==> config.mk <==
export PLATFORM = asap7
export DESIGN_NAME = writeback_arbiter
export DESIGN_NICKNAME = d
export VERILOG_FILES = /design/src/rtl/writeback_arbiter.sv
export SDC_FILE = /design/constraint.sdc
export NUM_CORES = 1
export LEC_CHECK = 0
export ABC_AREA = 1
export BUFFER_PORTS_ARGS = -buffer_cell BUFx2_ASAP7_75t_R
export CAP_MARGIN = 25
export CORE_MARGIN = 1.2
export CORE_UTILIZATION = 25
export CORNER = WC
export CTS_BUF_LIST = BUFx16f_ASAP7_75t_R
export DETAILED_ROUTE_END_ITERATION = 16
export PLACE_DENSITY = 0.46
export SLEW_MARGIN = 10
export SYNTH_ARGS = -nofsm -noshare
export SYNTH_HDL_FRONTEND = slang
export SYNTH_SLANG_ARGS = --single-unit
export TNS_END_PERCENT = 10
==> constraint.sdc <==
# times in ps, capacitances in fF
create_clock -name CLK -period 540 [get_ports CLK]
set_input_delay 81 -clock CLK [delete_from_list [all_inputs] [get_ports CLK]]
set_output_delay 81 -clock CLK [all_outputs]
set_load 3 [all_outputs]
==> src/rtl/writeback_arbiter.sv <==
// rtl/writeback_arbiter.sv - round-robin arbiter for the shared writeback port
// One holding buffer per execution unit; one buffered result is broadcast per cycle.
module writeback_arbiter #(
    parameter int NUM_REQUESTERS  = 3,
    parameter int PHYS_REG_WIDTH  = 6,
    parameter int ROB_INDEX_WIDTH = 5,
    parameter int WORD_WIDTH      = 32,
    localparam int SRC_W          = $clog2(NUM_REQUESTERS)
) (
    input  logic                                      CLK,
    input  logic                                      nRST,
    input  logic [NUM_REQUESTERS-1:0]                 req_valid,
    output logic [NUM_REQUESTERS-1:0]                 req_ready,
    input  logic [NUM_REQUESTERS-1:0]                 req_reg_write,
    input  logic [NUM_REQUESTERS*PHYS_REG_WIDTH-1:0]  req_dest_phys_reg_tag,
    input  logic [NUM_REQUESTERS*WORD_WIDTH-1:0]      req_data,
    input  logic [NUM_REQUESTERS*ROB_INDEX_WIDTH-1:0] req_ROB_index,
    input  logic                                      wb_stall,
    output logic                                      WB_valid,
    output logic                                      WB_reg_write,
    output logic [PHYS_REG_WIDTH-1:0]                 WB_phys_reg_tag,
    output logic [WORD_WIDTH-1:0]                     WB_data,
    output logic [ROB_INDEX_WIDTH-1:0]                WB_ROB_index,
    output logic [SRC_W-1:0]                          WB_source
);

    logic [NUM_REQUESTERS-1:0]  buf_valid;
    logic [NUM_REQUESTERS-1:0]  buf_reg_write;
    logic [PHYS_REG_WIDTH-1:0]  buf_tag  [NUM_REQUESTERS];
    logic [WORD_WIDTH-1:0]      buf_data [NUM_REQUESTERS];
    logic [ROB_INDEX_WIDTH-1:0] buf_rob  [NUM_REQUESTERS];

    logic [SRC_W-1:0]          ptr;
    logic [SRC_W-1:0]          grant_idx;
    logic                      found;
    logic [SRC_W:0]            scan;
    logic [NUM_REQUESTERS-1:0] grant;

    // Scan from the pointer; the wrap is an explicit compare so non-power-of-two counts work.
    always_comb begin
        found     = 1'b0;
        grant_idx = '0;
        scan      = '0;
        if (!wb_stall) begin
            for (int j = 0; j < NUM_REQUESTERS; j++) begin
                scan = {1'b0, ptr} + (SRC_W+1)'(j);
                if (scan >= (SRC_W+1)'(NUM_REQUESTERS))
                    scan = scan - (SRC_W+1)'(NUM_REQUESTERS);
                if (!found && buf_valid[scan[SRC_W-1:0]]) begin
                    found     = 1'b1;
                    grant_idx = scan[SRC_W-1:0];
                end
            end
        end
    end

    always_comb begin
        grant = '0;
        if (found)
            grant[grant_idx] = 1'b1;
    end

    assign req_ready = ~buf_valid | grant;

    assign WB_valid        = found;
    assign WB_reg_write    = found ? buf_reg_write[grant_idx] : 1'b0;
    assign WB_phys_reg_tag = found ? buf_tag[grant_idx]       : '0;
    assign WB_data         = found ? buf_data[grant_idx]      : '0;
    assign WB_ROB_index    = found ? buf_rob[grant_idx]       : '0;
    assign WB_source       = found ? grant_idx                : '0;

    always_ff @(posedge CLK or negedge nRST) begin
        if (!nRST) begin
            ptr <= '0;
        end else if (found) begin
            ptr <= (grant_idx == SRC_W'(NUM_REQUESTERS-1)) ? '0 : grant_idx + SRC_W'(1);
        end
    end

    // A granted buffer accepting a new offer in the same cycle is refilled, not cleared.
    always_ff @(posedge CLK or negedge nRST) begin
        if (!nRST) begin
            buf_valid     <= '0;
            buf_reg_write <= '0;
            for (int i = 0; i < NUM_REQUESTERS; i++) begin
                buf_tag[i]  <= '0;
                buf_data[i] <= '0;
                buf_rob[i]  <= '0;
            end
        end else begin
            for (int i = 0; i < NUM_REQUESTERS; i++) begin
                if (req_valid[i] && req_ready[i]) begin
                    buf_valid[i]     <= 1'b1;
                    buf_reg_write[i] <= req_reg_write[i];
                    buf_tag[i]       <= req_dest_phys_reg_tag[i*PHYS_REG_WIDTH +: PHYS_REG_WIDTH];
                    buf_data[i]      <= req_data[i*WORD_WIDTH +: WORD_WIDTH];
                    buf_rob[i]       <= req_ROB_index[i*ROB_INDEX_WIDTH +: ROB_INDEX_WIDTH];
                end else if (grant[i]) begin
                    buf_valid[i] <= 1'b0;
                end
            end
        end
    end

endmodule
==> impl_metrics.yaml, run 1 <==
clock_tree:
  clock_path_buffers: 2
  cts_buffers: 17
  clkTransAtPathRegs_ps: 17
  clk_latency_ps: 84
  cts_tree: "built"
  cts_max_level: 4
  clock-sinks: 137
  clockRootBuffer: "BUFx16f"
setup_path:
  cpPeakStageDelay_ps: 90
  endpoint_kind: "output pin"
  cp_slowest_cell: "DFFASRHQNx1"
  r2r_end: "buf_tag[11]$_DFFE_PN0P_"
  cp_max_fo: 9
  worstReg2RegStart: "ptr[1]$_DFFE_PN0P_"
  start_kind: "flop"
  reg2reg_depth: 15
  arrival_ps: 566
  crit_path_frequent_cell: "NOR2x1"
  cp_cell_sequence: "BUFx6f > XOR2x1 > NOR2x1 > NOR2x1 > NAND2x1 > OAI21x1 > OAI21x1 > BUFx6f > BUFx2 > NOR2x1 > AOI21x1 > AOI21x1 > BUFx2"
  critPathKind: "reg2out"
  cp.required_ps: 459
  reg2reg_slack_ps: -16
outcome:
  outcome: "complete, but fails checks"
  violations: "setup timing"
placed_design:
  hpwl_um: 2360
  globalplace.congestion: 0.539
  port_buffers: 187
  dp.cells: 1274
  place_area_sq_um: 140
job:
  drv_cap: 0
cells_and_area:
  layout.cells.non_filler: 1313
  diodes: 0
  synthToLayoutAreaGrowth_pct: 32.1
  layout-drive-gt1-share_pct: 27.7
  design_area_sq_um: 150
  fin_nets: 1282
  fill_cells: 2233
global_route:
  grt_max_degree: 61
  grt_overflow: 0
  grt_pass1_wl_um: 4600
  grtUsageTotal_pct: 6.72
  grt_pass1_vias: 7978
pwr:
  power_uw: 1640
  p_leak_uw: 1.54
  pwr-share-seq_pct: 29.6
  max-vdd-ir-drop_v: 0.00299
  power_frac_comb_pct: 53.2
  switching_power_uw: 687
  internal_power_uw: 948
  power.share.clock_pct: 17.3
  p_sw_share_pct: 42.0
  cellPowerDensity_nw_per_um2: 10900
sta:
  grt_setup_unrepaired: "yes"
  fin_crit_sh_pct: 120
  slew_headroom_pct: 30.4
  post-route-min-period_ps: 647
  fin_ws_ps: -107
  final_hold_viol_count: 0
  maxSlewViolCount: 0
  fmax_ghz: 1.55
  tightestPinTransition_ps: 223
  finalClockSkew_ps: 6.62
  finalSetupViolCount: 98
floorplanning:
  dieHeight_um: 23.7
  core_sq_um: 447
  die_area_sq_um: 561
  ios: 188
  die_w_um: 23.7
  initial_utilization_pct: 25.3
  core.rowCount: 78
synthesis:
  synthCells: 778
  synth.area.top_cells: "DFFASRHQNx1 (46%), OAI21x1 (19%), AOI21x1 (8.4%)"
  yosysSeqAreaShare_pct: 45.8
  yosysUniqueCellTypes: 30
  syn_area_sq_um: 113
  yosys.area.top_type: "DFFASRHQNx1"
  netlist.area_leader.share_pct: 45.8
  synth.yosys.warnings: 1
  synth_area_per_cell_sq_um: 0.146
  ys_seq_elements: 137
route:
  drc_errors: 0
  drt-total-wl_um: 3040
  vias: 8250
  drtAntennaViolNets: 0
  dr.pass1.iters: 3
  wl_m4_um: 192
  m2_length_um: 1260
  viasPerCell: 6.28
  drtIter0Drc: 140
  post_drt_wl_per_cell_um: 2.31
  route.top_layer_used: "M5"
  dr_wl_m3_um: 1420
worst_hold_path:
  hp-class: "in2async"
-- power groups by stage --
stage               Combinational [uW]  Sequential [uW]  Clock, uW
finish                             870              484        282
global route                       924              492        298
CTS                                871              485        289
detailed placement                 829              488          0
global placement                   825              487          0
floorplan                          626              477          0
-- cells in the final DEF (no fill, tap or decap), types with 2 or more instances in the layout --
master       instances
BUFx10               3
DFFASRHQNx1        137
OR3x1                5
BUFx4                2
INVx1               98
INVx2               11
NOR3x1               4
OAI21x1            185
BUFx3               35
AOI21x1             82
BUFx12f              8
OA21x2               6
NOR2x1              39
TIEHIx1            137
INVx3                5
BUFx6f              32
NOR2x2               4
NAND2x2              3
NAND2x1            102
BUFx16f             17
AO21x1              42
BUFx2              185
-- critical path: cells and delay by family (launching register included) --
family                 cells  cell delay, ps
buffers and inverters      4             173
AO/OA/AOI/OAI              4              91
flip-flops                 1              90
AND/OR/NAND/NOR            4              78
XOR/XNOR                   1              43
-- Yosys cell counts --
master / instances
OA21x2: 6
BUFx3: 1
BUFx2: 46
AOI21x1: 82
AND2x2: 1
NAND3x2: 1
INVx2: 2
NAND2x1: 103
INVx4: 1
AO22x1: 1
TIEHIx1: 1
NOR2x2: 1
AND5x2: 1
XOR2x1: 1
BUFx12f: 6
AO31x2: 1
INVx3: 1
NOR2x1: 42
XNOR2x1: 1
INVx1: 98
DFFASRHQNx1: 137
BUFx4f: 3
NOR3x1: 4
AND5x1: 1
AO21x1: 42
OAI21x1: 185
NAND2x2: 2
OR3x1: 5
AND3x1: 1
NAND3x1: 1
-- worst max-delay path by stage --
stage / startpoint / endpoint / slack [ps] / cells after the start
final: ptr[1]$_DFFE_PN0P_ / WB_data[19] / -107 / 13
after global routing: ptr[1]$_DFFE_PN0P_ / WB_data[19] / -138 / 14
after CTS: ptr[1]$_DFFE_PN0P_ / WB_data[19] / -115 / 13
after detailed placement: ptr[0]$_DFFE_PN0P_ / WB_data[28] / -26 / 14
after global placement: ptr[1]$_DFFE_PN0P_ / WB_data[28] / -25 / 14
after floorplan: ptr[1]$_DFFE_PN0P_ / WB_ROB_index[0] / -6 / 13
-- area by class of cell --
class / instances / area, sq um / area share (%)
sequential: 137 / 51.9 / 34.7
multi-input combinational: 482 / 51.7 / 34.5
timing repair buffer: 267 / 24.5 / 16.4
tie: 137 / 5.99 / 4.00
clock buffer: 17 / 5.45 / 3.64
inverter: 102 / 4.69 / 3.14
tap: 156 / 4.55 / 3.04
clock inverter: 15 / 0.904 / 0.604
-- registers in the layout, summed over array words and instances (netlist names) --
register,count
ptr,2
buf_valid,3
buf_tag,18
buf_data,96
buf_rob,15
buf_reg_write,3
-- kinds of logic after synthesis --
group | after synthesis | share of synthesized area [%]
other cells | 1 | 0.0386
buf+inv | 158 | 8.76
xor+xnor | 2 | 0.309
simple gates | 163 | 13.4
flops | 137 | 45.8
compound gates | 317 | 31.6
-- routing by layer --
metal / vias to the layer above / track usage (%)
M7: - / 0
M6: 0 / 0
M5: 0 / 2.74
M4: 128 / 2.26
M3: 347 / 12.7
M2: 4661 / 15.3
M1: 3114 / -
-- what timing repair did --
item                       in CTS  in global routing
setup endpoints to repair     124                180
hold buffers                    1                  0
hold endpoints to repair       26                  0
setup buffers                   4                  1
pin swaps                       1                  4
gates resized for setup        60                 16
cloned                          1                  0
-- per-stage QoR --
step / hold slack, ps / TNS, ps / worst slack (ps) / util (%)
finish: 18.2 / -4897 / -107 / 33.5
global route: 15.9 / -7963 / -138 / 33.5
CTS: 14.1 / -5836 / -115 / 33.3
detailed placement: 80.9 / -1156 / -26.4 / 31.3
global placement: 79.9 / -981 / -25.4 / 31.3
floorplan: 52.8 / -208 / -5.67 / -
No activity file was read; power rests on OpenSTA's default activity.
==> inputs of run 2 (changes only) <==
--- a/config.mk
+++ b/config.mk
@@ -13,7 +13,7 @@
 export CORNER = WC
 export CTS_BUF_LIST = BUFx16f_ASAP7_75t_R
 export DETAILED_ROUTE_END_ITERATION = 16
-export PLACE_DENSITY = 0.46
+export PLACE_DENSITY = 0.45
 export SLEW_MARGIN = 10
 export SYNTH_ARGS = -nofsm -noshare
 export SYNTH_HDL_FRONTEND = slang
==> constraint.sdc (replaced) <==
# times in ps, capacitances in fF
create_clock -name CLK -period 725 [get_ports CLK]
set_input_delay 108.75 -clock CLK [delete_from_list [all_inputs] [get_ports CLK]]
set_output_delay 108.75 -clock CLK [all_outputs]
set_load 3 [all_outputs]
==> run 2 against run 1 <==
Net effect: the flow now finishes without violations; die area did not move; clock skew fell by 0.68 ps; count of clock-buffer cells in the layout did not move; cell count fell by 3.4%; via count fell by 3.7%; critical path type unchanged; largest power group unchanged.
==> impl_metrics.yaml, run 2 (same netlist as run 1, synthesis figures left out) <==
outcome:
  outcome: "completed"
global_route:
  grt_pass1_vias: 7660
  grt_pass1_wl_um: 4460
  grt_max_degree: 63
  grt_overflow: 0
  grtUsageTotal_pct: 6.54
floorplanning:
  die_w_um: 23.7
  die_area_sq_um: 561
  initial_utilization_pct: 25.3
  ios: 188
  dieHeight_um: 23.7
  core_sq_um: 447
  core.rowCount: 78
clock_tree:
  cts_tree: "built"
  clockRootBuffer: "BUFx16f"
  clock_path_buffers: 2
  cts_max_level: 4
  cts_buffers: 17
  clock-sinks: 137
  holdBufCountCts: 0
  clk_latency_ps: 83
  clkTransAtPathRegs_ps: 17
setup_path:
  cp-startpoint: "ptr[1]$_DFFE_PN0P_"
  cpPeakStageDelay_ps: 90
  cp_max_fo: 28
  cp_slowest_cell: "DFFASRHQNx1"
  start_kind: "flop"
  cp.required_ps: 616
  worstReg2RegStart: "ptr[0]$_DFFE_PN0P_"
  cp_cell_sequence: "BUFx6f > INVx4 > NAND3x1 > NAND2x1 > NOR2x1 > NAND2x1 > OAI21x1 > OAI21x1 > BUFx6f > NOR2x1 > AOI21x1 > AOI21x1 > BUFx2"
  arrival_ps: 586
  endpoint_kind: "output pin"
  critPathKind: "reg2out"
sta:
  finalSetupViolCount: 0
  finalSetupTns_ps: 0
  final_hold_viol_count: 0
  maxSlewViolCount: 0
  fin_ws_ps: 29.8
  fin_crit_sh_pct: 95.9
  slew_headroom_pct: 36.6
  grt_setup_unrepaired: "no"
  post-route-min-period_ps: 695
  finalClockSkew_ps: 5.95
  tightestPinTransition_ps: 203
  fmax_ghz: 1.44
route:
  post_drt_wl_per_cell_um: 2.32
  drtIter0Drc: 136
  vias: 7947
  drtAntennaViolNets: 0
  dr.pass1.iters: 4
  drc_errors: 0
  viasPerCell: 6.27
  drt-total-wl_um: 2950
worst_hold_path:
  hp-class: "in2async"
cells_and_area:
  diodes: 0
  largest-register: "buf_data"
  reg_top3: "buf_data x96, buf_tag x18, buf_rob x15"
  layout_commonest_cell: "BUFx2"
  layout-drive-gt1-share_pct: 24.6
  largest_reg_flops: 96
  synthToLayoutAreaGrowth_pct: 26.2
  final_cell_mix: "BUFx2 (194), OAI21x1 (185), DFFASRHQNx1 (137), TIEHIx1 (137), NAND2x1 (103)"
  fin_nets: 1237
placed_design:
  globalplace.congestion: 0.516
  hpwl_um: 2170
  port_buffers: 187
  post-place-ws_ps: 48.4
pwr:
  cellPowerDensity_nw_per_um2: 8010
  max-vdd-ir-drop_v: 0.00269
  p_leak_uw: 1.35
job:
  drv_cap: 0
==> run 2: cell types whose count changed in the layout (fill, tap and decap cells not counted), sizes merged <==
cell,delta
BUF,-45
==> run 2: metal layers <==
metal	vias up	global-route usage (%)	share of wire, %	wire length (um)
M1	3025	-	-	-
M2	4449	15.0	42	1230
M3	353	12.3	46	1360
M4	120	2.47	7.4	218
M5	0	2.40	4.8	141
M6	0	0	0	0
M7	-	0	0	0
==> run 2: what timing repair did <==
action                     4_1_cts  5_1_grt
pin swaps                        0        0
gates resized for setup         11       10
setup endpoints to repair       41       37
setup buffers                    1        6
==> run 2: final timing paths <==
check | slack (ps) | depth (start not counted) | to
setup / recovery | 30 | 13 | WB_data[11]
hold / removal | 37 | 1 | buf_data[88]$_DFFE_PN0P_
setup reg to reg | 108 | 12 | buf_data[11]$_DFFE_PN0P_
hold reg to reg | 80 | 1 | buf_data[21]$_DFFE_PN0P_
max in group asynchronous | 511 | 2 | buf_data[36]$_DFFE_PN0P_
min in group CLK | 52 | 3 | buf_data[65]$_DFFE_PN0P_
==> run 2: metrics by stage <==
stage	area (sq um)	hold WS, ps	utilization, %	instances	power (uW)
finish	143	37.3	32.0	1268	1140
detailed placement	135	81.3	30.3	1229	932
CTS	142	35.5	31.8	1262	1150
global route	143	38.5	32.0	1268	1200
floorplan	119	77.9	-	914	820
global placement	135	79.8	30.3	1229	929
==> run 2: area by class of cell <==
cell class | instances | area (sq um)
multi-input combinational | 482 | 51.4
fill | 2227 | 304
inverter | 102 | 4.64
sequential | 137 | 51.9
timing repair buffer | 222 | 17.9
clock buffer | 17 | 5.45
tap | 156 | 4.55
tie | 137 | 5.99
clock inverter | 15 | 1.08
==> run 2: report_power, final <==
group,switching (uW),internal [uW],total (uW)
Sequential,54.1,304,358
Combinational,358,212,571
Clock,83.8,131,215
==> run 2: worst max-delay path: cells and delay by family (launching register included) <==
family                 cells  cell delay, ps
AND/OR/NAND/NOR            5             124
buffers and inverters      4             164
AO/OA/AOI/OAI              4             102
flip-flops                 1              90
